This design was run with modified .lib files in place of the original ASAP7 PDK's. Gate delays, capacitances and power were changed (see the excerpt below), so these are not the results of the original ASAP7. The PDK's .lef, .gds and wire RC files are unchanged.

`src/rtl/conv_tile_scheduler_if.sv`:
```
// Scheduler bundle: command, input-memory read, engine and output-memory
// write signals. master = scheduler side, slave = environment side.
interface conv_tile_scheduler_if #(
  parameter int ADDR_W = 9
);
  logic                     cmd_start;
  logic                     cmd_abort;
  logic                     cmd_busy;
  logic                     cmd_done;
  logic                     cmd_err;
  logic                     in_rd_en;
  logic [ADDR_W-1:0]        in_rd_addr;
  logic signed [7:0]        in_rd_data;
  logic [0:5][0:5][7:0]     tile_out;
  logic                     eng_rst_n;
  logic                     conv_start;
  logic                     conv_done;
  logic [0:3][0:3][15:0]    conv_c;
  logic                     out_wr_en;
  logic [ADDR_W-1:0]        out_wr_addr;
  logic signed [15:0]       out_wr_data;

  modport master (
    input  cmd_start, cmd_abort,
    input  in_rd_data, conv_done, conv_c,
    output cmd_busy, cmd_done, cmd_err,
    output in_rd_en, in_rd_addr, tile_out,
    output eng_rst_n, conv_start,
    output out_wr_en, out_wr_addr, out_wr_data
  );

  modport slave (
    output cmd_start, cmd_abort,
    output in_rd_data, conv_done, conv_c,
    input  cmd_busy, cmd_done, cmd_err,
    input  in_rd_en, in_rd_addr, tile_out,
    input  eng_rst_n, conv_start,
    input  out_wr_en, out_wr_addr, out_wr_data
  );
endinterface

```
`src/rtl/conv_tile_scheduler.sv`:
```
// Walks 4x4 output tiles: reads a 6x6 input window, runs the engine,
// writes 16 results. Ports: clk, rst (async, high), bus (master).
module conv_tile_scheduler #(
  parameter int IMG_W   = 18,
  parameter int IMG_H   = 18,
  parameter int ADDR_W  = 9,
  parameter int TIMEOUT = 1023
) (
  input logic                   clk,
  input logic                   rst,
  conv_tile_scheduler_if.master bus
);
  localparam int OUT_W = IMG_W - 2;
  localparam int OUT_H = IMG_H - 2;
  localparam int NTX   = OUT_W / 4;
  localparam int NTY   = OUT_H / 4;
  localparam int TXW   = $clog2(NTX + 1);
  localparam int TYW   = $clog2(NTY + 1);

  typedef enum logic [2:0] {
    IDLE, ENG_RST, LOAD, WAIT, STORE, NEXT
  } state_t;

  state_t         state;
  logic [TXW-1:0] tx;
  logic [TYW-1:0] ty;
  logic [2:0]     rr, rc;
  logic [2:0]     cr, cc;
  logic [5:0]     lcnt;
  logic [1:0]     sr, sc;
  logic [9:0]     wd;

  logic [2:0] nrr, nrc;
  logic [1:0] nsr, nsc;
  logic       last_tx, last_ty;

  function automatic logic [ADDR_W-1:0] in_addr(
    input int y, input int x, input int r, input int c
  );
    return ADDR_W'((4 * y + r) * IMG_W + 4 * x + c);
  endfunction

  function automatic logic [ADDR_W-1:0] out_addr(
    input int y, input int x, input int r, input int c
  );
    return ADDR_W'((4 * y + r) * OUT_W + 4 * x + c);
  endfunction

  always_comb begin
    nrc     = (rc == 3'd5) ? 3'd0 : rc + 3'd1;
    nrr     = (rc == 3'd5) ? rr + 3'd1 : rr;
    nsc     = sc + 2'd1;
    nsr     = (sc == 2'd3) ? sr + 2'd1 : sr;
    last_tx = (tx == TXW'(NTX - 1));
    last_ty = (ty == TYW'(NTY - 1));
  end

  always_ff @(posedge clk or posedge rst) begin
    if (rst) begin
      state           <= IDLE;
      tx              <= '0;
      ty              <= '0;
      rr              <= '0;
      rc              <= '0;
      cr              <= '0;
      cc              <= '0;
      lcnt            <= '0;
      sr              <= '0;
      sc              <= '0;
      wd              <= '0;
      bus.cmd_busy    <= 1'b0;
      bus.cmd_done    <= 1'b0;
      bus.cmd_err     <= 1'b0;
      bus.in_rd_en    <= 1'b0;
      bus.in_rd_addr  <= '0;
      bus.tile_out    <= '0;
      bus.eng_rst_n   <= 1'b0;
      bus.conv_start  <= 1'b0;
      bus.out_wr_en   <= 1'b0;
      bus.out_wr_addr <= '0;
      bus.out_wr_data <= '0;
    end else if (bus.cmd_abort) begin
      state          <= IDLE;
      bus.cmd_busy   <= 1'b0;
      bus.cmd_done   <= 1'b0;
      bus.in_rd_en   <= 1'b0;
      bus.out_wr_en  <= 1'b0;
      bus.conv_start <= 1'b0;
      bus.eng_rst_n  <= 1'b0;
    end else begin
      bus.cmd_done <= 1'b0;
      unique case (state)
        IDLE: begin
          if (bus.cmd_start) begin
            state        <= ENG_RST;
            bus.cmd_busy <= 1'b1;
            bus.cmd_err  <= 1'b0;
            tx           <= '0;
            ty           <= '0;
          end
        end
        ENG_RST: begin
          state          <= LOAD;
          bus.eng_rst_n  <= 1'b1;
          bus.in_rd_en   <= 1'b1;
          bus.in_rd_addr <= in_addr(int'(ty), int'(tx), 0, 0);
          rr             <= '0;
          rc             <= '0;
          lcnt           <= '0;
        end
        LOAD: begin
          // data for the read issued last cycle lands now
          lcnt <= lcnt + 6'd1;
          cr   <= rr;
          cc   <= rc;
          if (lcnt != 6'd0)
            bus.tile_out[cr][cc] <= bus.in_rd_data;
          if (lcnt < 6'd35) begin
            rr             <= nrr;
            rc             <= nrc;
            bus.in_rd_addr <= in_addr(int'(ty), int'(tx),
                                      int'(nrr), int'(nrc));
          end else begin
            bus.in_rd_en <= 1'b0;
          end
          if (lcnt == 6'd36) begin
            state          <= WAIT;
            bus.conv_start <= 1'b1;
            wd             <= '0;
          end
        end
        WAIT: begin
          if (bus.conv_done) begin
            state           <= STORE;
            bus.conv_start  <= 1'b0;
            bus.out_wr_en   <= 1'b1;
            sr              <= '0;
            sc              <= '0;
            bus.out_wr_addr <= out_addr(int'(ty), int'(tx), 0, 0);
            bus.out_wr_data <= bus.conv_c[0][0];
          end else if (wd == 10'(TIMEOUT - 1)) begin
            state          <= IDLE;
            bus.conv_start <= 1'b0;
            bus.cmd_err    <= 1'b1;
            bus.cmd_done   <= 1'b1;
            bus.cmd_busy   <= 1'b0;
            bus.eng_rst_n  <= 1'b0;
          end else begin
            wd <= wd + 10'd1;
          end
        end
        STORE: begin
          if (sr == 2'd3 && sc == 2'd3) begin
            state         <= NEXT;
            bus.out_wr_en <= 1'b0;
          end else begin
            sr              <= nsr;
            sc              <= nsc;
            bus.out_wr_addr <= out_addr(int'(ty), int'(tx),
                                        int'(nsr), int'(nsc));
            bus.out_wr_data <= bus.conv_c[nsr][nsc];
          end
        end
        NEXT: begin
          bus.eng_rst_n <= 1'b0;
          if (last_tx && last_ty) begin
            state        <= IDLE;
            bus.cmd_done <= 1'b1;
            bus.cmd_busy <= 1'b0;
          end else begin
            state <= ENG_RST;
            if (last_tx) begin
              tx <= '0;
              ty <= ty + TYW'(1);
            end else begin
              tx <= tx + TXW'(1);
            end
          end
        end
        default: state <= IDLE;
      endcase
    end
  end
endmodule

```
`src/flat_wrapper.sv`:
```
// flat-port wrapper written by rule: the top's interface ports become plain ports
module conv_tile_scheduler_flat 
#(
  parameter int IMG_W   = 18,
  parameter int IMG_H   = 18,
  parameter int ADDR_W  = 9,
  parameter int TIMEOUT = 1023
)
  (clk, rst, bus_cmd_start, bus_cmd_abort, bus_in_rd_data, bus_conv_done, bus_conv_c, bus_cmd_busy, bus_cmd_done, bus_cmd_err, bus_in_rd_en, bus_in_rd_addr, bus_tile_out, bus_eng_rst_n, bus_conv_start, bus_out_wr_en, bus_out_wr_addr, bus_out_wr_data);
  conv_tile_scheduler_if #(.ADDR_W(ADDR_W)) bus_i ();
  input logic clk;
  input logic rst;
  input wire logic [$bits(bus_i.cmd_start)-1:0] bus_cmd_start;
  input wire logic [$bits(bus_i.cmd_abort)-1:0] bus_cmd_abort;
  input wire logic [$bits(bus_i.in_rd_data)-1:0] bus_in_rd_data;
  input wire logic [$bits(bus_i.conv_done)-1:0] bus_conv_done;
  input wire logic [$bits(bus_i.conv_c)-1:0] bus_conv_c;
  output wire logic [$bits(bus_i.cmd_busy)-1:0] bus_cmd_busy;
  output wire logic [$bits(bus_i.cmd_done)-1:0] bus_cmd_done;
  output wire logic [$bits(bus_i.cmd_err)-1:0] bus_cmd_err;
  output wire logic [$bits(bus_i.in_rd_en)-1:0] bus_in_rd_en;
  output wire logic [$bits(bus_i.in_rd_addr)-1:0] bus_in_rd_addr;
  output wire logic [$bits(bus_i.tile_out)-1:0] bus_tile_out;
  output wire logic [$bits(bus_i.eng_rst_n)-1:0] bus_eng_rst_n;
  output wire logic [$bits(bus_i.conv_start)-1:0] bus_conv_start;
  output wire logic [$bits(bus_i.out_wr_en)-1:0] bus_out_wr_en;
  output wire logic [$bits(bus_i.out_wr_addr)-1:0] bus_out_wr_addr;
  output wire logic [$bits(bus_i.out_wr_data)-1:0] bus_out_wr_data;
  assign bus_i.cmd_start = bus_cmd_start;
  assign bus_i.cmd_abort = bus_cmd_abort;
  assign bus_i.in_rd_data = bus_in_rd_data;
  assign bus_i.conv_done = bus_conv_done;
  assign bus_i.conv_c = bus_conv_c;
  assign bus_cmd_busy = bus_i.cmd_busy;
  assign bus_cmd_done = bus_i.cmd_done;
  assign bus_cmd_err = bus_i.cmd_err;
  assign bus_in_rd_en = bus_i.in_rd_en;
  assign bus_in_rd_addr = bus_i.in_rd_addr;
  assign bus_tile_out = bus_i.tile_out;
  assign bus_eng_rst_n = bus_i.eng_rst_n;
  assign bus_conv_start = bus_i.conv_start;
  assign bus_out_wr_en = bus_i.out_wr_en;
  assign bus_out_wr_addr = bus_i.out_wr_addr;
  assign bus_out_wr_data = bus_i.out_wr_data;
  conv_tile_scheduler #(.IMG_W(IMG_W), .IMG_H(IMG_H), .ADDR_W(ADDR_W), .TIMEOUT(TIMEOUT)) u_core (.clk(clk), .rst(rst), .bus(bus_i));
endmodule
```
`config.mk`:
```
export PLATFORM = asap7
export DESIGN_NAME = conv_tile_scheduler_flat
export DESIGN_NICKNAME = d
export VERILOG_FILES = /design/src/rtl/conv_tile_scheduler_if.sv /design/src/rtl/conv_tile_scheduler.sv /design/src/flat_wrapper.sv
export SDC_FILE = /design/constraint.sdc
export NUM_CORES = 1
export LEC_CHECK = 0
export BUFFER_PORTS_ARGS = -buffer_cell BUFx2_ASAP7_75t_R
export CORE_MARGIN = 1
export CORE_UTILIZATION = 50
export CORNER = WC
export DETAILED_ROUTE_END_ITERATION = 8
export PLACE_DENSITY = 0.79
export SYNTH_ARGS = -nofsm -noshare
export SYNTH_HDL_FRONTEND = slang
export SYNTH_SLANG_ARGS = --single-unit
export WC_NLDM_LIB_FILES = /design/modified/asap7sc7p5t_AO_RVT_SS_nldm_211120.lib /design/modified/asap7sc7p5t_INVBUF_RVT_SS_nldm_220122.lib /design/modified/asap7sc7p5t_OA_RVT_SS_nldm_211120.lib /design/modified/asap7sc7p5t_SIMPLE_RVT_SS_nldm_211120.lib /design/modified/asap7sc7p5t_SEQ_RVT_SS_nldm_220123.lib
```
`constraint.sdc`:
```
# times in ps, capacitances in fF
create_clock -name clk -period 990 [get_ports clk]
set_input_delay 198 -clock clk [delete_from_list [all_inputs] [get_ports clk]]
set_output_delay 198 -clock clk [all_outputs]
set_load 0.5 [all_outputs]
```
`asap7_excerpts/config.mk`:
```
# Excerpt of asap7/config.mk
# The design's config.mk overrides what is set with ?=.
export DONT_USE_CELLS          = *x1p*_ASAP7* *xp*_ASAP7*
export DONT_USE_CELLS          += SDF* ICG*
export IO_PLACER_H             ?= M4
export IO_PLACER_V             ?= M5
export PLACE_DENSITY ?= 0.60
export MIN_ROUTING_LAYER       ?= M2
export MIN_CLK_ROUTING_LAYER   ?= M4
export MAX_ROUTING_LAYER       ?= M7
```
`asap7_excerpts/tech.lef`:
```
# Excerpt of asap7/lef/asap7_tech_1x_201209.lef
LAYER M1
  TYPE ROUTING ;
  DIRECTION VERTICAL ;
  PITCH 0.036 ;
  WIDTH 0.018 ;
END M1
LAYER M2
  TYPE ROUTING ;
  DIRECTION HORIZONTAL ;
  WIDTH 0.018 ;
  PITCH 0.045 0.036 ;
END M2
LAYER M3
  TYPE ROUTING ;
  DIRECTION VERTICAL ;
  PITCH 0.036 ;
  WIDTH 0.018 ;
END M3
LAYER M4
  TYPE ROUTING ;
  DIRECTION HORIZONTAL ;
  PITCH 0.048 ;
  WIDTH 0.024 ;
END M4
LAYER M5
  TYPE ROUTING ;
  DIRECTION VERTICAL ;
  PITCH 0.048 ;
  WIDTH 0.024 ;
END M5
LAYER M6
  TYPE ROUTING ;
  DIRECTION HORIZONTAL ;
  PITCH 0.064 ;
  WIDTH 0.032 ;
END M6
LAYER M7
  TYPE ROUTING ;
  DIRECTION VERTICAL ;
  PITCH 0.064 ;
  WIDTH 0.032 ;
  TYPE ROUTING ;
  DIRECTION VERTICAL ;
END M7
# Excerpt of asap7/lef/asap7sc7p5t_28_R_1x_220121a.lef
SITE asap7sc7p5t
  CLASS CORE ;
  SIZE 0.054 BY 0.270 ;
END asap7sc7p5t
```
`asap7_excerpts/setRC.tcl`:
```
# Excerpt of asap7/setRC.tcl
# kohm/um and fF/um, for estimates until the routed wires are extracted.
set_layer_rc -layer M2 -resistance 4.62311E-02 -capacitance 1.84542E-01
set_layer_rc -layer M3 -resistance 3.63251E-02 -capacitance 1.53955E-01
set_layer_rc -layer M4 -resistance 2.03083E-02 -capacitance 1.89434E-01
set_layer_rc -layer M5 -resistance 1.93005E-02 -capacitance 1.71593E-01
set_layer_rc -layer M6 -resistance 1.18619E-02 -capacitance 1.76146E-01
set_layer_rc -layer M7 -resistance 1.25311E-02 -capacitance 1.47030E-01
set_wire_rc -signal -resistance 3.23151E-02 -capacitance 1.73323E-01
set_wire_rc -clock -resistance 5.13971E-02 -capacitance 1.44549E-01
```
`asap7_excerpts/modified/cells.lib`:
```
/* modified .lib (not the original values) */
/* Excerpt of the modified library that the flow read. Cells: for some kinds of gate, the type with
   the most total area after synthesis of the first run. Some cells of the worst setup path after
   layout of the first run are included. Delay tables are given for some arcs of that path, cut to
   the rows and columns near its slews and loads. Where several tables fit an arc's edges, the
   slowest sets its delay; tables that set no delay on this path are left out. Further tables are
   examples, with their first few index points only. Units and nominal conditions, the same in each
   file, are given once. Other cells, attributes and tables are omitted. */
/* /design/modified/asap7sc7p5t_AO_RVT_SS_nldm_211120.lib (modified) */
library (asap7sc7p5t_AO_RVT_SS_nldm_211120) {
  delay_model : table_lookup;
  capacitive_load_unit (1,ff);
  leakage_power_unit : "1pW";
  time_unit : "1ps";
  voltage_unit : "1V";
  input_threshold_pct_fall : 50;
  input_threshold_pct_rise : 50;
  nom_voltage : 0.63;
  output_threshold_pct_fall : 50;
  output_threshold_pct_rise : 50;
  slew_lower_threshold_pct_fall : 10;
  slew_lower_threshold_pct_rise : 10;
  slew_upper_threshold_pct_fall : 90;
  slew_upper_threshold_pct_rise : 90;
  lu_table_template (delay_template_7x7_x1) {
    variable_1 : input_net_transition;
    variable_2 : total_output_net_capacitance;
  }
  power_lut_template (power_template_7x7_x1) {
    variable_1 : input_transition_time;
    variable_2 : total_output_net_capacitance;
  }
  cell (AO21x1_ASAP7_75t_R) {
    area : 0.08748;
    leakage_power () {
      value : 2521;
    }
    pin (Y) {
      direction : output;
      function : "(A1 * A2) + (B)";
      timing () {
        related_pin : "B";
        timing_sense : positive_unate;
        timing_type : combinational;
        when : "(!A1 * A2)";
        cell_rise (delay_template_7x7_x1) {
          index_1 ("80, 160");
          index_2 ("0.72, 1.44, 2.88, 5.76");
          values ( \
            "19.3086, 21.8405, 26.5998, 35.9383", \
            "24.7515, 27.3821, 32.172, 41.4837" \
          );
        }
      }
      internal_power () {
        related_pin : "B";
        when : "(!A1 * !A2)";
        rise_power (power_template_7x7_x1) {
          index_1 ("5, 10, 20");
          index_2 ("0.72, 1.44");
          values ( \
            "0.102384, 0.105742", \
            "0.0994179, 0.102906", \
            "0.0939651, 0.0970518" \
          );
        }
      }
    }
    pin (A1) {
      direction : input;
      capacitance : 0.504216;
    }
    pin (A2) {
      direction : input;
      capacitance : 0.517687;
    }
    pin (B) {
      direction : input;
      capacitance : 0.518558;
    }
  }
}
/* /design/modified/asap7sc7p5t_INVBUF_RVT_SS_nldm_220122.lib (modified) */
library (asap7sc7p5t_INVBUF_RVT_SS_nldm_211120) {
  lu_table_template (delay_template_7x7_x1) {
    variable_1 : input_net_transition;
    variable_2 : total_output_net_capacitance;
  }
  cell (BUFx2_ASAP7_75t_R) {
    area : 0.0729;
    leakage_power () {
      value : 3017.44;
    }
    pin (Y) {
      direction : output;
      function : "A";
      timing () {
        related_pin : "A";
        timing_sense : positive_unate;
        timing_type : combinational;
        cell_rise (delay_template_7x7_x1) {
          index_1 ("5, 10");
          index_2 ("5.76, 11.52");
          values ( \
            "23.2256, 34.248", \
            "24.3002, 35.3708" \
          );
        }
      }
    }
    pin (A) {
      direction : input;
      capacitance : 0.45585;
    }
  }
  cell (INVx1_ASAP7_75t_R) {
    area : 0.04374;
    leakage_power () {
      value : 1138.52;
    }
    pin (Y) {
      direction : output;
      function : "!A";
      timing () {
        related_pin : "A";
        timing_sense : negative_unate;
        timing_type : combinational;
        cell_fall (delay_template_7x7_x1) {
          index_1 ("40, 80");
          index_2 ("5.76, 11.52");
          values ( \
            "26.606, 42.7044", \
            "35.5795, 51.828" \
          );
        }
      }
    }
    pin (A) {
      direction : input;
      capacitance : 0.503526;
    }
  }
}
/* /design/modified/asap7sc7p5t_OA_RVT_SS_nldm_211120.lib (modified) */
library (asap7sc7p5t_OA_RVT_SS_nldm_211120) {
  lu_table_template (delay_template_7x7_x1) {
    variable_1 : input_net_transition;
    variable_2 : total_output_net_capacitance;
  }
  power_lut_template (power_template_7x7_x1) {
    variable_1 : input_transition_time;
    variable_2 : total_output_net_capacitance;
  }
  cell (OA21x2_ASAP7_75t_R) {
    area : 0.10206;
    leakage_power () {
      value : 2520.64;
    }
    pin (Y) {
      direction : output;
      function : "(A1 * B) + (A2 * B)";
      timing () {
        related_pin : "A2";
        timing_sense : positive_unate;
        timing_type : combinational;
        cell_rise (delay_template_7x7_x1) {
          index_1 ("80, 160, 320");
          index_2 ("1.44, 2.88");
          values ( \
            "42.4288, 47.3205", \
            "53.7908, 58.7529", \
            "69.1029, 74.8019" \
          );
        }
      }
      internal_power () {
        related_pin : "B";
        when : "(!A1 * A2)";
        rise_power (power_template_7x7_x1) {
          index_1 ("5, 10");
          index_2 ("1.44, 2.88");
          values ( \
            "0.191339, 0.199744", \
            "0.188662, 0.196771" \
          );
        }
      }
    }
    pin (A1) {
      direction : input;
      capacitance : 0.677167;
    }
    pin (A2) {
      direction : input;
      capacitance : 0.71666;
    }
    pin (B) {
      direction : input;
      capacitance : 0.701723;
    }
  }
}
/* /design/modified/asap7sc7p5t_SIMPLE_RVT_SS_nldm_211120.lib (modified) */
library (asap7sc7p5t_SIMPLE_RVT_SS_nldm_211120) {
  lu_table_template (delay_template_7x7_x1) {
    variable_1 : input_net_transition;
    variable_2 : total_output_net_capacitance;
  }
  cell (AND2x2_ASAP7_75t_R) {
    area : 0.08748;
    leakage_power () {
      value : 4042.64;
    }
    pin (Y) {
      direction : output;
      function : "(A * B)";
    }
    pin (A) {
      direction : input;
      capacitance : 0.483296;
    }
    pin (B) {
      direction : input;
      capacitance : 0.529619;
    }
  }
  cell (AND3x1_ASAP7_75t_R) {
    area : 0.08748;
    pin (Y) {
      direction : output;
      function : "(A * B * C)";
      timing () {
        related_pin : "C";
        timing_sense : positive_unate;
        timing_type : combinational;
        cell_fall (delay_template_7x7_x1) {
          index_1 ("5, 10, 20");
          index_2 ("5.76, 11.52, 23.04, 46.08");
          values ( \
            "30.6035, 48.5103, 84.1894, 155.453", \
            "31.6804, 49.5896, 85.2698, 156.538", \
            "34.0292, 51.9402, 87.6211, 158.89" \
          );
        }
      }
    }
    pin (A) {
      direction : input;
      capacitance : 0.592561;
    }
    pin (B) {
      direction : input;
      capacitance : 0.552024;
    }
    pin (C) {
      direction : input;
      capacitance : 0.55117;
    }
  }
  cell (FAx1_ASAP7_75t_R) {
    area : 0.20412;
    leakage_power () {
      value : 4368.59;
    }
    pin (CON) {
      direction : output;
      function : "(!A * !B) + (!A * !CI) + (!B * !CI)";
      timing () {
        related_pin : "A";
        timing_sense : negative_unate;
        timing_type : combinational;
        cell_rise (delay_template_7x7_x1) {
          index_1 ("5, 10");
          index_2 ("0.72, 1.44, 2.88");
          values ( \
            "22.929, 30.2643, 44.8115", \
            "24.2684, 31.6261, 46.2081" \
          );
        }
      }
    }
    pin (SN) {
      direction : output;
      function : "(A * B * !CI) + (A * !B * CI) + (!A * B * CI) + (!A * !B * !CI)";
    }
    pin (A) {
      direction : input;
      capacitance : 1.69823;
    }
    pin (B) {
      direction : input;
      capacitance : 1.85817;
    }
    pin (CI) {
      direction : input;
      capacitance : 1.41006;
    }
  }
  cell (NAND2x1_ASAP7_75t_R) {
    area : 0.08748;
    leakage_power () {
      value : 1152.49;
    }
    pin (Y) {
      direction : output;
      function : "(!A) + (!B)";
      timing () {
        related_pin : "B";
        timing_sense : negative_unate;
        timing_type : combinational;
        cell_rise (delay_template_7x7_x1) {
          index_1 ("20, 40, 80, 160");
          index_2 ("2.88, 5.76, 11.52");
          values ( \
            "28.0429, 44.4906, 76.9436", \
            "34.5158, 50.8889, 83.2552", \
            "46.3104, 64.0502, 96.3943", \
            "62.9493, 87.282, 123.517" \
          );
        }
      }
    }
    pin (A) {
      direction : input;
      capacitance : 0.82316;
    }
    pin (B) {
      direction : input;
      capacitance : 0.822755;
    }
  }
  cell (NOR2x1_ASAP7_75t_R) {
    area : 0.08748;
    leakage_power () {
      value : 1379.58;
    }
    pin (Y) {
      direction : output;
      function : "(!A * !B)";
      timing () {
        related_pin : "B";
        timing_sense : negative_unate;
        timing_type : combinational;
        cell_fall (delay_template_7x7_x1) {
          index_1 ("20, 40");
          index_2 ("1.44, 2.88");
          values ( \
            "13.4967, 18.4858", \
            "18.0612, 23.7508" \
          );
        }
      }
    }
    pin (A) {
      direction : input;
      capacitance : 1.10944;
    }
    pin (B) {
      direction : input;
      capacitance : 1.12767;
    }
  }
  cell (OR3x1_ASAP7_75t_R) {
    area : 0.08748;
    leakage_power () {
      value : 1189.72;
    }
    pin (Y) {
      direction : output;
      function : "(A) + (B) + (C)";
      timing () {
        related_pin : "A";
        timing_sense : positive_unate;
        timing_type : combinational;
        cell_rise (delay_template_7x7_x1) {
          index_1 ("5, 10");
          index_2 ("0.72, 1.44, 2.88");
          values ( \
            "12.898, 16.1656, 22.4268", \
            "14.0673, 17.3509, 23.6417" \
          );
        }
      }
    }
    pin (A) {
      direction : input;
      capacitance : 0.576638;
    }
    pin (B) {
      direction : input;
      capacitance : 0.536448;
    }
    pin (C) {
      direction : input;
      capacitance : 0.536995;
    }
  }
  cell (TIEHIx1_ASAP7_75t_R) {
    area : 0.04374;
    leakage_power () {
      value : 1.9072;
    }
    pin (H) {
      direction : output;
      function : "1";
    }
  }
  cell (XNOR2x2_ASAP7_75t_R) {
    area : 0.16038;
    leakage_power () {
      value : 5411.93;
    }
    pin (Y) {
      direction : output;
      function : "(A * B) + (!A * !B)";
      timing () {
        related_pin : "A";
        timing_sense : positive_unate;
        timing_type : combinational;
        when : "B";
        cell_rise (delay_template_7x7_x1) {
          index_1 ("5, 10");
          index_2 ("1.44, 2.88, 5.76");
          values ( \
            "19.0133, 22.5222, 28.585", \
            "19.8023, 23.3125, 29.3759" \
          );
        }
      }
    }
    pin (A) {
      direction : input;
      capacitance : 0.839038;
    }
    pin (B) {
      direction : input;
      capacitance : 0.798676;
    }
  }
}
/* /design/modified/asap7sc7p5t_SEQ_RVT_SS_nldm_220123.lib (modified) */
library (asap7sc7p5t_SEQ_RVT_SS_nldm_220123) {
  lu_table_template (delay_template_7x7) {
    variable_1 : input_net_transition;
    variable_2 : total_output_net_capacitance;
  }
  power_lut_template (passive_power_template_7x1) {
    variable_1 : input_transition_time;
  }
  cell (DFFASRHQNx1_ASAP7_75t_R) {
    area : 0.37908;
    leakage_power () {
      value : 4885.36;
    }
    pin (QN) {
      direction : output;
      function : "IQN";
      timing () {
        related_pin : "CLK";
        timing_sense : non_unate;
        timing_type : rising_edge;
        cell_rise (delay_template_7x7) {
          index_1 ("5, 10, 20");
          index_2 ("0.72, 1.44");
          values ( \
            "40.722, 45.1126", \
            "41.7167, 46.1152", \
            "43.7246, 48.1273" \
          );
        }
      }
    }
    pin (CLK) {
      direction : input;
      capacitance : 0.373225;
      internal_power () {
        when : "(!D * !RESETN * !SETN * !QN)";
        rise_power (passive_power_template_7x1) {
          index_1 ("5, 10");
          values ( \
            "0.288684, 0.286547" \
          );
        }
      }
    }
    pin (D) {
      direction : input;
      capacitance : 0.453917;
    }
    pin (RESETN) {
      direction : input;
      capacitance : 0.605461;
    }
    pin (SETN) {
      direction : input;
      capacitance : 0.882713;
    }
    ff (IQN,IQNN) {
      clear : "!SETN";
      clocked_on : "CLK";
      next_state : "!D";
      preset : "!RESETN";
    }
  }
}
```
# results with the modified .lib
======== Cells and area after synthesis of the first run, for the excerpt's cell types ========
cells by type
  library cell      number  total area (um2)
  DFFASRHQNx1       367     139.122
  AO21x1            414     36.217
  OA21x2            334     34.088
  AND2x2            202     17.671
  INVx1             371     16.228
  BUFx2             178     12.976
  OR3x1             96      8.398
  NAND2x1           67      5.861
  XNOR2x2           22      3.528
  AND3x1            33      2.887
  NOR2x1            23      2.012
  FAx1              5       1.021
  TIEHIx1           1       0.044
  other types (26)  215     25.646
  all cells         2328    305.699

======== Slew, load and delay along the final worst setup path of the first run ========
Loads are pin plus wire capacitance. Wire resistance can move a delay away from a plain table lookup.
start of the path
  path kind ............................... input port to flip-flop
  input arrival ........................... 198.0 ps
arc by arc
  library cell  pins   edges       input wire delay (ps)  input transition (ps)  load (fF)  arc delay (ps)
  BUFx2         A->Y   rise->rise  0.1                    0.2                    11.28      32.0
  INVx1         A->Y   rise->fall  1.3                    53.2                   6.21       30.4
  NAND2x1       A->Y   fall->rise  0.9                    42.5                   8.60       69.3
  AO21x1        B->Y   rise->rise  1.6                    122.3                  2.65       28.6
  NOR2x1        B->Y   rise->fall  0.4                    22.7                   1.86       15.5
  AND3x1        C->Y   fall->fall  0.2                    19.3                   14.33      52.9
  BUFx3         A->Y   fall->fall  9.2                    109.9                  26.36      54.7
  NAND2x1       B->Y   fall->rise  5.1                    63.7                   6.95       65.0
  OA21x2        A2->Y  rise->rise  0.7                    116.4                  0.92       45.8
end of the path
  arrival time ............................ 611.8 ps
  data required time ...................... 1039.4 ps
  setup slack ............................. 427.6 ps

# results with the modified .lib
==> results.md, run 1 <==
- Worst path required time: 1039 ps
- M4 usage: roughly 6.6%
- Hold EP: u_core.bus.in_rd_addr[4]$_DFFE_PP0P_
- Ant diodes: 0
- M2 usage: 30.6%
- Setup repair bufs after CTS: 0
- Post-CTS Hold Fix Bufs: 0
- Mapped Cells: roughly 2.3k
- Number of synthesized register bits: 367
- Top cell by count, worst path: NAND2x1
- R2R depth: 10
- Leading area contributor after synthesis: DFFASRHQNx1
- Count of final hold-check violations: 0
- WL M2: 2.53 mm
- Hold Path Class: reg2reg
- Largest net degree at the start of global routing: 116
- Routed wl M4: 1.57 mm
- Hpwl dp: 6.40 mm
- Power Density: 5000 nW/um^2
- Synthesis warning total: 1
- Clock insertion delay at the later pin of the skew report: 77 ps
- Row cnt: 91
- DRC: 0
- CP arrival: 612 ps
- Chip height: around 27 microns
- Synth unique cells: 39
- CTS tree: built
- Worst path cell trace: BUFx2 -> INVx1 -> NAND2x1 -> AO21x1 -> NOR2x1 -> AND3x1 -> BUFx3 -> NAND2x1 -> OA21x2
- Post-cts gate resize count: 0
- GRT busiest layer: M2
- Via count: about 25k
- LEAKAGE: 5930 nW
- Rel. slew slack: roughly 18%
- WL/cell: 2.58 microns
- Synth area leaders: DFFASRHQNx1, AO21x1, OA21x2, AND2x2, INVx1
- Ports: 598
- Filler cells: 3031
- GR Util All Layers: 14.1%
- Htree depth: 1
- RePlAce Congestion: a little under 0.6
- CTS Buf Count: 23
- Vias in the first global route: ~22k
- Fin Hold WS: 41.7 ps
- Min Tclk post-route: roughly 560 ps
- Core box area: 606 sq um
- Layout cell share with drive strength beyond 1: 41.9%
- Number of I/O port buffers: 597
- Fin crit share: between 50% and 60%
- Clock sinks: approximately 370
- Drt initial violations: 752
- GRT Residual Overflow: 0
- Total routed wirelength: 8.64 mm
- Finish-stage setup viols: 0
- Layout area overhead: 20.4%
- Max Cap Viol: 0
- Setup Skew: 12.1 ps
- Unrepaired setup endpoints after global routing: false
- R2r setup slk: ~430 ps
- Setup TNS: 0 ps
- Hold Path Depth: 1
- Crit-path max cell delay: between 60 and 70 ps
- CP max-delay cell: NAND2x1
- Starting Density: a little over 50%
- DIE AREA: 714 sq um
- R2R Path End: u_core.bus.out_wr_data[4]$_DFFE_PP0P_
- Worst Setup End Kind: register
- Mean post-synth cell area: 0.131 sq um
- DR WL M3: ~4.2 mm
- Critical R2R Launch: u_core.bus.out_wr_addr[1]$_DFFE_PP0P_
- First-pass GRT wire length: approximately 13 mm
- Max Fclk: 1780 MHz
- Hold_sp: u_core.bus.in_rd_addr[4]$_DFFE_PP0P_
- Sequential element share of the synthesized area: 45.5%
- Final ANT Viol Nets: 0
- Die width: about 27 microns
- Cell Area, Synth: 306 sq um
- CTS max path bufs: 3
- DR vias/cell: 7.52
- Status: completed
- CP Launch Type: primary input
- Yosys top cell area share: between 40 and 50%
- GR Util M3: ~29%
- Worst-path clk slew: 13 ps
- Worst Setup Path Type: in2reg
- Crit-path max FO: 38
- Peak supply drop: roughly 2 mV
- Root buf cell: BUFx8
- First-pass detailed-route iteration total: 6
- Nets: approximately 3.4k
- Slew at the pin closest to its max-slew limit: 263 ps
- Max Slew Vio Count: 0
## area by class of cell
| type | instances | area, sq um | share of cell area (%) |
|---|---|---|---|
| Sequential cell | 367 | 139 | 37.8 |
| Multi-Input combinational cell | 1399 | 136 | 37.0 |
| Timing Repair Buffer | 617 | 45.3 | 12.3 |
| Inverter | 372 | 16.4 | 4.44 |
| Tie cell | 367 | 16.1 | 4.36 |
| Clock buffer | 30 | 8.05 | 2.19 |
| Tap cell | 182 | 5.31 | 1.44 |
| Clock inverter | 10 | 1.87 | 0.507 |
## worst max path at each step
stage                        startpoint                              endpoint  slack, ps  cells after the start
after global placement    bus_cmd_abort  u_core.bus.tile_out[255]$_DFFE_PP0P_        379                      9
after detailed placement  bus_cmd_abort  u_core.bus.tile_out[252]$_DFFE_PP0P_        370                      9
after global routing      bus_cmd_abort  u_core.bus.tile_out[250]$_DFFE_PP0P_        418                      9
final                     bus_cmd_abort  u_core.bus.tile_out[242]$_DFFE_PP0P_        428                      9
after CTS                 bus_cmd_abort  u_core.bus.tile_out[242]$_DFFE_PP0P_        442                      9
after floorplan                     rst       u_core.bus.cmd_busy$_DFFE_PP0P_        372                      1
## metrics by stage
stage	util (%)	power (mW)	instance area, sq um	instances	worst slack, ps
CTS	60.7	1.84	368	3344	442
detailed placement	59.1	1.53	358	3304	370
floorplan	-	1.32	322	2694	372
global placement	59.1	1.52	358	3304	379
global route	60.7	1.89	368	3344	418
finish	60.7	1.84	368	3344	428
## registers in the layout (all words and copies together), names as in the netlist, 3 cells and up
name,cells
u_core.bus.out_wr_addr,8
u_core.bus.in_rd_addr,9
u_core.bus.out_wr_data,16
u_core.lcnt,6
u_core.state,3
u_core.rr,3
u_core.wd,10
u_core.tx,3
u_core.cr,3
u_core.cc,3
u_core.ty,3
u_core.bus.tile_out,288
## critical path: cells and delay by family
family | cells | cell delay (ps)
AOI/OAI and AO/OA | 2 | 74
buffers and inverters | 3 | 117
and+or+nand+nor | 4 | 203
## cells in the mapped netlist (all sizes together)
library cell  number
AND2             202
AND3              33
AND4               8
AND5               1
AO21             414
AO211              1
AO22               1
AO221              8
AO31               2
AO32               9
AO33               6
AOI21             18
AOI22              2
BUF              189
DFFASRHQN        367
FA                 5
INV              372
MAJ                2
NAND2             68
NOR2              23
OA21             334
OA211             67
OA22               1
OA222              1
OA31               2
OAI21             19
OAI22              5
OR2               18
OR3               96
OR4               21
OR5                3
TIEHI              1
XNOR2             22
XOR2               7
## layer usage
metal  vias to the layer above  share of wire, %
M1                        8923                 -
M2                       13500                29
M3                        2399                48
M4                         305                18
M5                           4               4.4
M6                           4                 0
M7                           -                 0
## layout by cell type (no fill, tap or decap), types with 6 or more instances in the layout
master / n
BUFx2: 599
AO21x1: 414
INVx1: 370
DFFASRHQNx1: 367
TIEHIx1: 367
OA21x2: 334
AND2x2: 202
OR3x1: 96
NAND2x1: 67
OA211x2: 67
AND3x1: 33
NOR2x1: 23
XNOR2x2: 22
OR4x1: 21
BUFx16f: 20
OAI21x1: 19
BUFx3: 19
OR2x2: 18
AOI21x1: 18
AO32x1: 9
AO221x1: 8
AND4x1: 8
XOR2x2: 7
AO33x2: 6
## where the power goes
group          switching [mW]  leakage, nW  internal, mW  total, mW
combinational           0.342         4730         0.529      0.876
clock                   0.116          315         0.197      0.313
sequential             0.0556          885         0.595      0.652
## logic make-up (layout without fill, tap and decap cells)
group	after synthesis	count (layout)	share of synthesized area, %
AND/OR/NAND/NOR	473	473	13.7
adder cells (fa/ha/maj)	7	7	0.420
buffers and inverters	561	1029	9.97
AO/OA/AOI/OAI	890	890	28.8
other	1	367	0.0143
flip-flops	367	367	45.5
XOR/XNOR	29	29	1.52
Note: power is estimated with default switching activity, not from simulation.
==> inputs of run 2 (changes only) <==
--- a/config.mk
+++ b/config.mk
@@ -5,6 +5,7 @@
 export SDC_FILE = /design/constraint.sdc
 export NUM_CORES = 1
 export LEC_CHECK = 0
+export ABC_AREA = 1
 export BUFFER_PORTS_ARGS = -buffer_cell BUFx2_ASAP7_75t_R
 export CORE_MARGIN = 1
 export CORE_UTILIZATION = 50
==> constraint.sdc (replaced) <==
# times in ps, capacitances in fF
create_clock -name clk -period 461 [get_ports clk]
set_input_delay 92.2 -clock clk [delete_from_list [all_inputs] [get_ports clk]]
set_output_delay 92.2 -clock clk [all_outputs]
set_load 0.5 [all_outputs]
# results with the modified .lib
==> run 2 against run 1 <==
Against the previous run:
- core utilization increased by 0.52 points
- global-route usage decreased by 0.41 points
- synthesized area grew 0.18%
- sequential power grew 87%
- power rose by 59%
- final cell count increased by 1.6%
- design area increased by 0.86%
- clock power rose by 110%
==> results.md, run 2 <==
- Fin crit share: roughly 96%
- Final Instance Count excl. Fillers: 3399
- DR vias/cell: 7.14
- Post-route setup slack: 18.6 ps
- Root buf cell: BUFx8
- Htree depth: 1
- Finish-stage setup viols: 0
- Starting Density: 50.5%
- Unrepaired setup endpoints after global routing: false
- Ports: 598
- Count of final hold-check violations: 0
- LEAKAGE: roughly 5900 nW
- Commonest non-fill, non-tap cell in the layout: BUFx2
- Vias in the first global route: roughly 22k
- Cell Area, Synth: 306 sq um
- Mean post-synth cell area: 0.131 sq um
- Max reg flops: about 290
- Worst Setup End Kind: register
- Sequential Power Share: about two fifths
- Leading area contributor after synthesis: DFFASRHQNx1
- Largest regs: u_core.bus.tile_out: 288 flops, u_core.bus.out_wr_data: 16 flops, u_core.wd: 10 flops
- Min Tclk post-route: ~440 ps
- Status: completed
- CP Launch Type: register
- Asr flop ratio synth: 100%
- Clock sinks: 367
- First-pass GRT wire length: 12.4 mm
- Combinational Power Share: 35.9%
- Placed instance area: 362 sq um
- Worst-path clk slew: 13 ps
- R2r setup slk: 19 ps
- RePlAce Congestion: 0.629
- Number of I/O port buffers: around 600
- Top reg by flops: u_core.bus.tile_out
- Worst Setup Path Type: reg2reg
- Chip height: 26.7 microns
- Pre-CTS setup slack: 54.7 ps
- CTS max path bufs: 3
- Post-cts gate resize count: 0
- Core box area: 606 sq um
- Setup TNS: 0 ps
- Sw frac: 28.2%
- First-pass detailed-route iteration total: 5
- CTS tree: built
- Post-CTS Hold Fix Bufs: 0
- Number of synthesized register bits: 367
- Clock insertion delay at the later pin of the skew report: 75 ps
- Hpwl dp: between 6 and 7 mm
- Filler cells: between 2k and 3k
- GR Util All Layers: between 10% and 20%
- Simple-gate portion of the synthesized area: roughly 17%
- Slew at the pin closest to its max-slew limit: 232 ps
- Switching power: a little over 800 uW
- Clock power share: 22.4%
- Cell with the most instances after synthesis: INVx1
- Ys flop type: DFFASRHQNx1
- WL/cell: 2.46 microns
- Mapped Cells: 2334
- Max Cap Viol: 0
- CTS Buf Count: 23
- Via count: 24.3k
- Rel. slew slack: about 27%
- GRT Residual Overflow: 0
- Synthesis warning total: 1
- Commonest cells after routing, fill and taps aside: BUFx2, INVx1, AO21x1
- Placed insts: between 3k and 4k
- Internal Pwr Total: 2.10 mW
- Power Density: 7890 nW/um^2
- Post-synthesis adder-cell area fraction: 0.333%
- Crit-path max FO: about 110
- Compound-Gate Fraction of Synth Area: 24.2%
- Hold Path Class: in2async
- Peak supply drop: about 3.7 mV
- Most instantiated cells after synthesis: INVx1, AO21x1, DFFASRHQNx1
- Final ANT Viol Nets: 0
- Max Fclk: 2260 MHz
- DRC: 0
- CP arrival: 499 ps
- Layout area overhead: 21.2%
- Finished Core Util: 61.2%
- Fin area: 371 sq um
- Sequential element share of the synthesized area: 45.4%
- Total routed wirelength: between 8 and 9 mm
- DIE AREA: 715 sq um
- Worst path required time: approximately 520 ps
- Largest family of logic cells by synthesized area: compound AO/OA/AOI/OAI gates
- Max Slew Vio Count: 0
- Xor and xnor area share after synthesis: 1.54%
- Total power: 2.93 mW
- Synth area leaders: DFFASRHQNx1, AO21x1, NOR2x1, INVx1, OA21x2
- Layout cell share with drive strength beyond 1: 29.2%
- Die width: 26.7 microns
- Nets: 3474
- Drt initial violations: 626
- Setup Skew: between 10 and 15 ps
- Setup repair bufs after CTS: 0
- Row cnt: 91
- Fin Hold WS: 39.5 ps
- Synth unique cells: 43
- Ant diodes: 0
- Yosys top cell area share: 45.4%
- Largest net degree at the start of global routing: between 100 and 150
## run 2: worst paths after layout
check	start	to	cells after the start
max in group asynchronous	rst	u_core.bus.tile_out[192]$_DFFE_PP0P_	3
worst min-delay path	rst	u_core.bus.out_wr_data[10]$_DFFE_PP0P_	2
worst max register to register	u_core.bus.out_wr_addr[1]$_DFFE_PP0P_	u_core.bus.out_wr_data[12]$_DFFE_PP0P_	12
worst min register to register	u_core.bus.out_wr_addr[8]$_DFFE_PP0P_	u_core.bus.out_wr_addr[8]$_DFFE_PP0P_	1
min in group clk	u_core.bus.out_wr_addr[8]$_DFFE_PP0P_	u_core.bus.out_wr_addr[8]$_DFFE_PP0P_	1
worst max-delay path	u_core.bus.out_wr_addr[1]$_DFFE_PP0P_	u_core.bus.out_wr_data[12]$_DFFE_PP0P_	12
## run 2: per-layer routing
layer | vias up | global-route usage (%) | wire length (microns)
M1 | 8652 | - | -
M2 | 13000 | 31.5 | 2590
M3 | 2275 | 27.0 | 3910
M4 | 384 | 5.02 | 1440
M5 | 2 | 3.93 | 422
M6 | 0 | 0 | 0
M7 | - | 0 | 0
## run 2: cells by family after synthesis
| kind of cell | count (synthesis) |
|---|---|
| AOI/OAI and AO/OA | 736 |
| DFF | 367 |
| adders and majority gates | 5 |
| xor gates and xnor gates | 29 |
| other | 1 |
| buffers and inverters | 638 |
| and+or+nand+nor | 558 |
## run 2: area by class of cell
class | count | area (sq um) | share of cell area, %
sequential | 367 | 139 | 37.5
tie | 367 | 16.1 | 4.32
inverter | 486 | 21.9 | 5.91
multi-input combinational | 1328 | 132 | 35.6
clock inverter | 16 | 2.32 | 0.624
timing repair buffer | 627 | 46.8 | 12.6
tap | 182 | 5.31 | 1.43
clock buffer | 26 | 7.42 | 2.00
## run 2: power groups by stage
| stage | registers [mW] | logic [mW] | clock network (mW) |
|---|---|---|---|
| floorplan | 1.22 | 0.808 | 0 |
| global placement | 1.23 | 1.04 | 0 |
| detailed placement | 1.23 | 1.05 | 0 |
| CTS | 1.22 | 1.05 | 0.659 |
| global route | 1.23 | 1.10 | 0.682 |
| finish | 1.22 | 1.05 | 0.656 |
## run 2: critical path, cell delays in order, from the launching register on
cell and delay [ps]:
DFFASRHQNx1 67, NOR2x2 37, NAND2x2 22, BUFx3 34, AND2x4 25, BUFx6f 30
OA21x2 64, OAI21x1 17, AOI21x1 12, NOR3x1 16, NAND2x1 20, AOI22x1 9
INVx2 6
==> inputs of run 3 (changes only) <==
--- a/config.mk
+++ b/config.mk
@@ -5,7 +5,6 @@
 export SDC_FILE = /design/constraint.sdc
 export NUM_CORES = 1
 export LEC_CHECK = 0
-export ABC_AREA = 1
 export BUFFER_PORTS_ARGS = -buffer_cell BUFx2_ASAP7_75t_R
 export CORE_MARGIN = 1
 export CORE_UTILIZATION = 50
# results with the modified .lib
==> run 3 against run 2 <==
Against the previous run:
- hold slack worse by 9.3 ps
- clock power fell by 0.6%
- count of clock-buffer cells in the layout up 3
- via count up 6.1%
- critical path depth increased by 3
- largest power group is now combinational cells
- power increased by 36%
- first-iteration DRC count rose by 18%
- global-route usage rose by 0.76 points
- setup slack worse by 13 ps
- largest cell class unchanged
- sequential share of layout area shrank 0.33 points
- non-clock buffer count increased by 61
- maximum frequency decreased by 2.9%
==> results.md, run 3 (same netlist as run 1, synthesis figures left out) <==
- Rel. slew slack: 37.5%
- R2R Path End: u_core.bus.in_rd_addr[8]$_DFFE_PP0P_
- Clock sinks: between 300 and 400
- DIE AREA: 714 sq um
- Commonest non-fill, non-tap cell in the layout: BUFx2
- CP max-delay cell: DFFASRHQNx1
- Chip height: 26.7 microns
- Min Tclk post-route: 456 ps
- Setup Skew: 11.0 ps
- Core box area: 606 sq um
- Hpwl dp: 6.70 mm
- Count of final hold-check violations: 0
- Worst path cell trace: BUFx4f -> NOR2x2 -> AND4x2 -> XNOR2x2 -> BUFx3 -> AO32x1 -> NOR2x1 -> FAx1 -> INVx1 -> MAJx2 -> OA222x2 -> OR5x1 -> AO211x2 -> AO32x1 -> AOI22x1
- Layout cell share with drive strength beyond 1: 43.3%
- Root buf cell: BUFx8
- First-pass GRT wire length: 13.1 mm
- Peak supply drop: 4.27 mV
- Clock insertion delay at the later pin of the skew report: 76 ps
- CP arrival: 514 ps
- LEAKAGE: 6240 nW
- CP Launch Type: register
- Post-CTS Hold Fix Bufs: 0
- Max reg flops: around 290
- Largest regs: u_core.bus.tile_out: 288 flops, u_core.bus.out_wr_data: 16 flops, u_core.wd: 10 flops
- Power Density: between 10000 and 15000 nW/um^2
- Placed insts: between 3k and 4k
- Drt initial violations: 736
- Finish-stage setup viols: 0
- Routed wl M4: 1.48 mm
- WL M2: 2.68 mm
- Commonest cells after routing, fill and taps aside: BUFx2, AO21x1, INVx1
- Row cnt: 91
- Number of I/O port buffers: 597
- Placed instance area: 365 sq um
- CTS Buf Count: 22
- RePlAce Congestion: between 0.5 and 0.6
- Total power: about 4.0 mW
- R2r setup slk: 5 ps
- Htree depth: 1
- Nets: 3491
- Worst path required time: around 520 ps
- WL/cell: ~2.6 microns
- Final ANT Viol Nets: 0
- Delay-heaviest family, CP: compound AO/OA/AOI/OAI gates
- DRC: 0
- Top cell by count, worst path: AO32x1
- DR vias/cell: 7.54
- GRT Residual Overflow: 0
- Starting Density: 50.4%
- Worst-path clk slew: 14 ps
- First-pass detailed-route iteration total: 4
- Max Slew Vio Count: 0
- Setup TNS: 0 ps
- Filler cells: 3066
- Crit-path max cell delay: approximately 51 ps
- Hold Path Class: in2async
- Layout area overhead: 22.5%
- Max Fclk: about 2200 MHz
- Vias in the first global route: between 20k and 25k
- Final Instance Count excl. Fillers: 3414
- Ant diodes: 0
- Critical R2R Launch: u_core.rc[2]$_DFFE_PP0P_
- CTS max path bufs: 3
- GR Util All Layers: 14.4%
- R2R depth: 15
- Ports: 598
- DR WL M3: 4.28 mm
- Total routed wirelength: 8.86 mm
- Crit-path max FO: 7
- Max Cap Viol: 0
- Fin crit share: approximately 99%
- Finished Core Util: 61.8%
- Worst Setup Path Type: reg2reg
- Largest net degree at the start of global routing: just under 100
- Top reg by flops: u_core.bus.tile_out
- Worst Setup End Kind: register
- Fin area: 375 sq um
- CTS tree: built
- Slew at the pin closest to its max-slew limit: 200 ps
- Via count: 25.8k
- Die width: 26.7 microns
- DR top layer: M7
- Status: completed
- Crit path buffers/inverters: 3
## run 3: cell count changes in the layout (fill, tap and decap cells not counted), moves of 57 or more
cell | before | now
AOI21x1 | 83 | 18
AND2x2 | 25 | 202
OA211x2 | 5 | 67
INVx1 | 452 | 370
AND3x1 | 89 | 32
BUFx3 | 18 | 78
OR3x1 | 6 | 96
NOR2x1 | 337 | 22
OA21x2 | 117 | 334
## run 3: worst max path at each step
| stage | startpoint | endpoint | slack (ps) | depth (start not counted) |
|---|---|---|---|---|
| 6_report | u_core.rc[2]$_DFFE_PP0P_ | u_core.bus.in_rd_addr[8]$_DFFE_PP0P_ | 5 | 15 |
| 5_1_grt | u_core.rc[2]$_DFFE_PP0P_ | u_core.bus.in_rd_addr[8]$_DFFE_PP0P_ | -1 | 15 |
| 4_1_cts | u_core.rc[2]$_DFFE_PP0P_ | u_core.bus.in_rd_addr[6]$_DFFE_PP0P_ | 1 | 11 |
| 3_5_place_dp | u_core.rc[2]$_DFFE_PP0P_ | u_core.bus.in_rd_addr[6]$_DFFE_PP0P_ | 2 | 11 |
| 3_3_place_gp | u_core.rr[0]$_DFFE_PP0P_ | u_core.bus.in_rd_addr[6]$_DFFE_PP0P_ | 10 | 11 |
| 2_1_floorplan | u_core.rc[2]$_DFFE_PP0P_ | u_core.bus.in_rd_addr[6]$_DFFE_PP0P_ | -11 | 12 |
## run 3: layout make-up
type,instances,area [sq um],share of cell area [%]
Clock buffer,29,7.86,2.10
Clock inverter,10,1.47,0.393
Inverter,372,16.4,4.38
Multi-Input combinational cell,1399,136,36.3
Sequential cell,367,139,37.1
Tap cell,182,5.31,1.42
Tie cell,367,16.1,4.29
Timing Repair Buffer,688,52.2,13.9
## run 3: per-stage QoR
step                setup slack [ps]  hold slack, ps
floorplan                      -10.6            39.4
global placement                9.90            41.4
detailed placement              2.08            41.6
CTS                             1.22            37.4
global route                  -0.986            34.8
finish                          5.27            30.2
## run 3: power by group
part           internal [mW]  leakage [nW]  switching, mW
logic                   1.19          5050          0.769
registers               1.28           885         0.0982
clock network          0.410           301          0.242
total                   2.88          6240           1.11
## run 3: worst register-to-register path: cells and delay by family (launching register included)
family                     cells  stage delay (ps)
buffers and inverters          3               61
DFF                            1               51
adders and majority gates      2               69
AOI/OAI and AO/OA              5              122
xor gates and xnor gates       1               22
and+or+nand+nor                4              114
## run 3: routing by layer
metal,global-route usage (%),up-vias
M7,0.0709,-
M6,0,4
M5,3.57,4
M4,5.86,355
M3,29.7,2415
M2,31.7,13900
M1,-,9063
## run 3: timing repair
action                                  CTS  global route
resized for setup                         0             1
endpoints found under the setup margin    0             3
setup buffers                             0             7
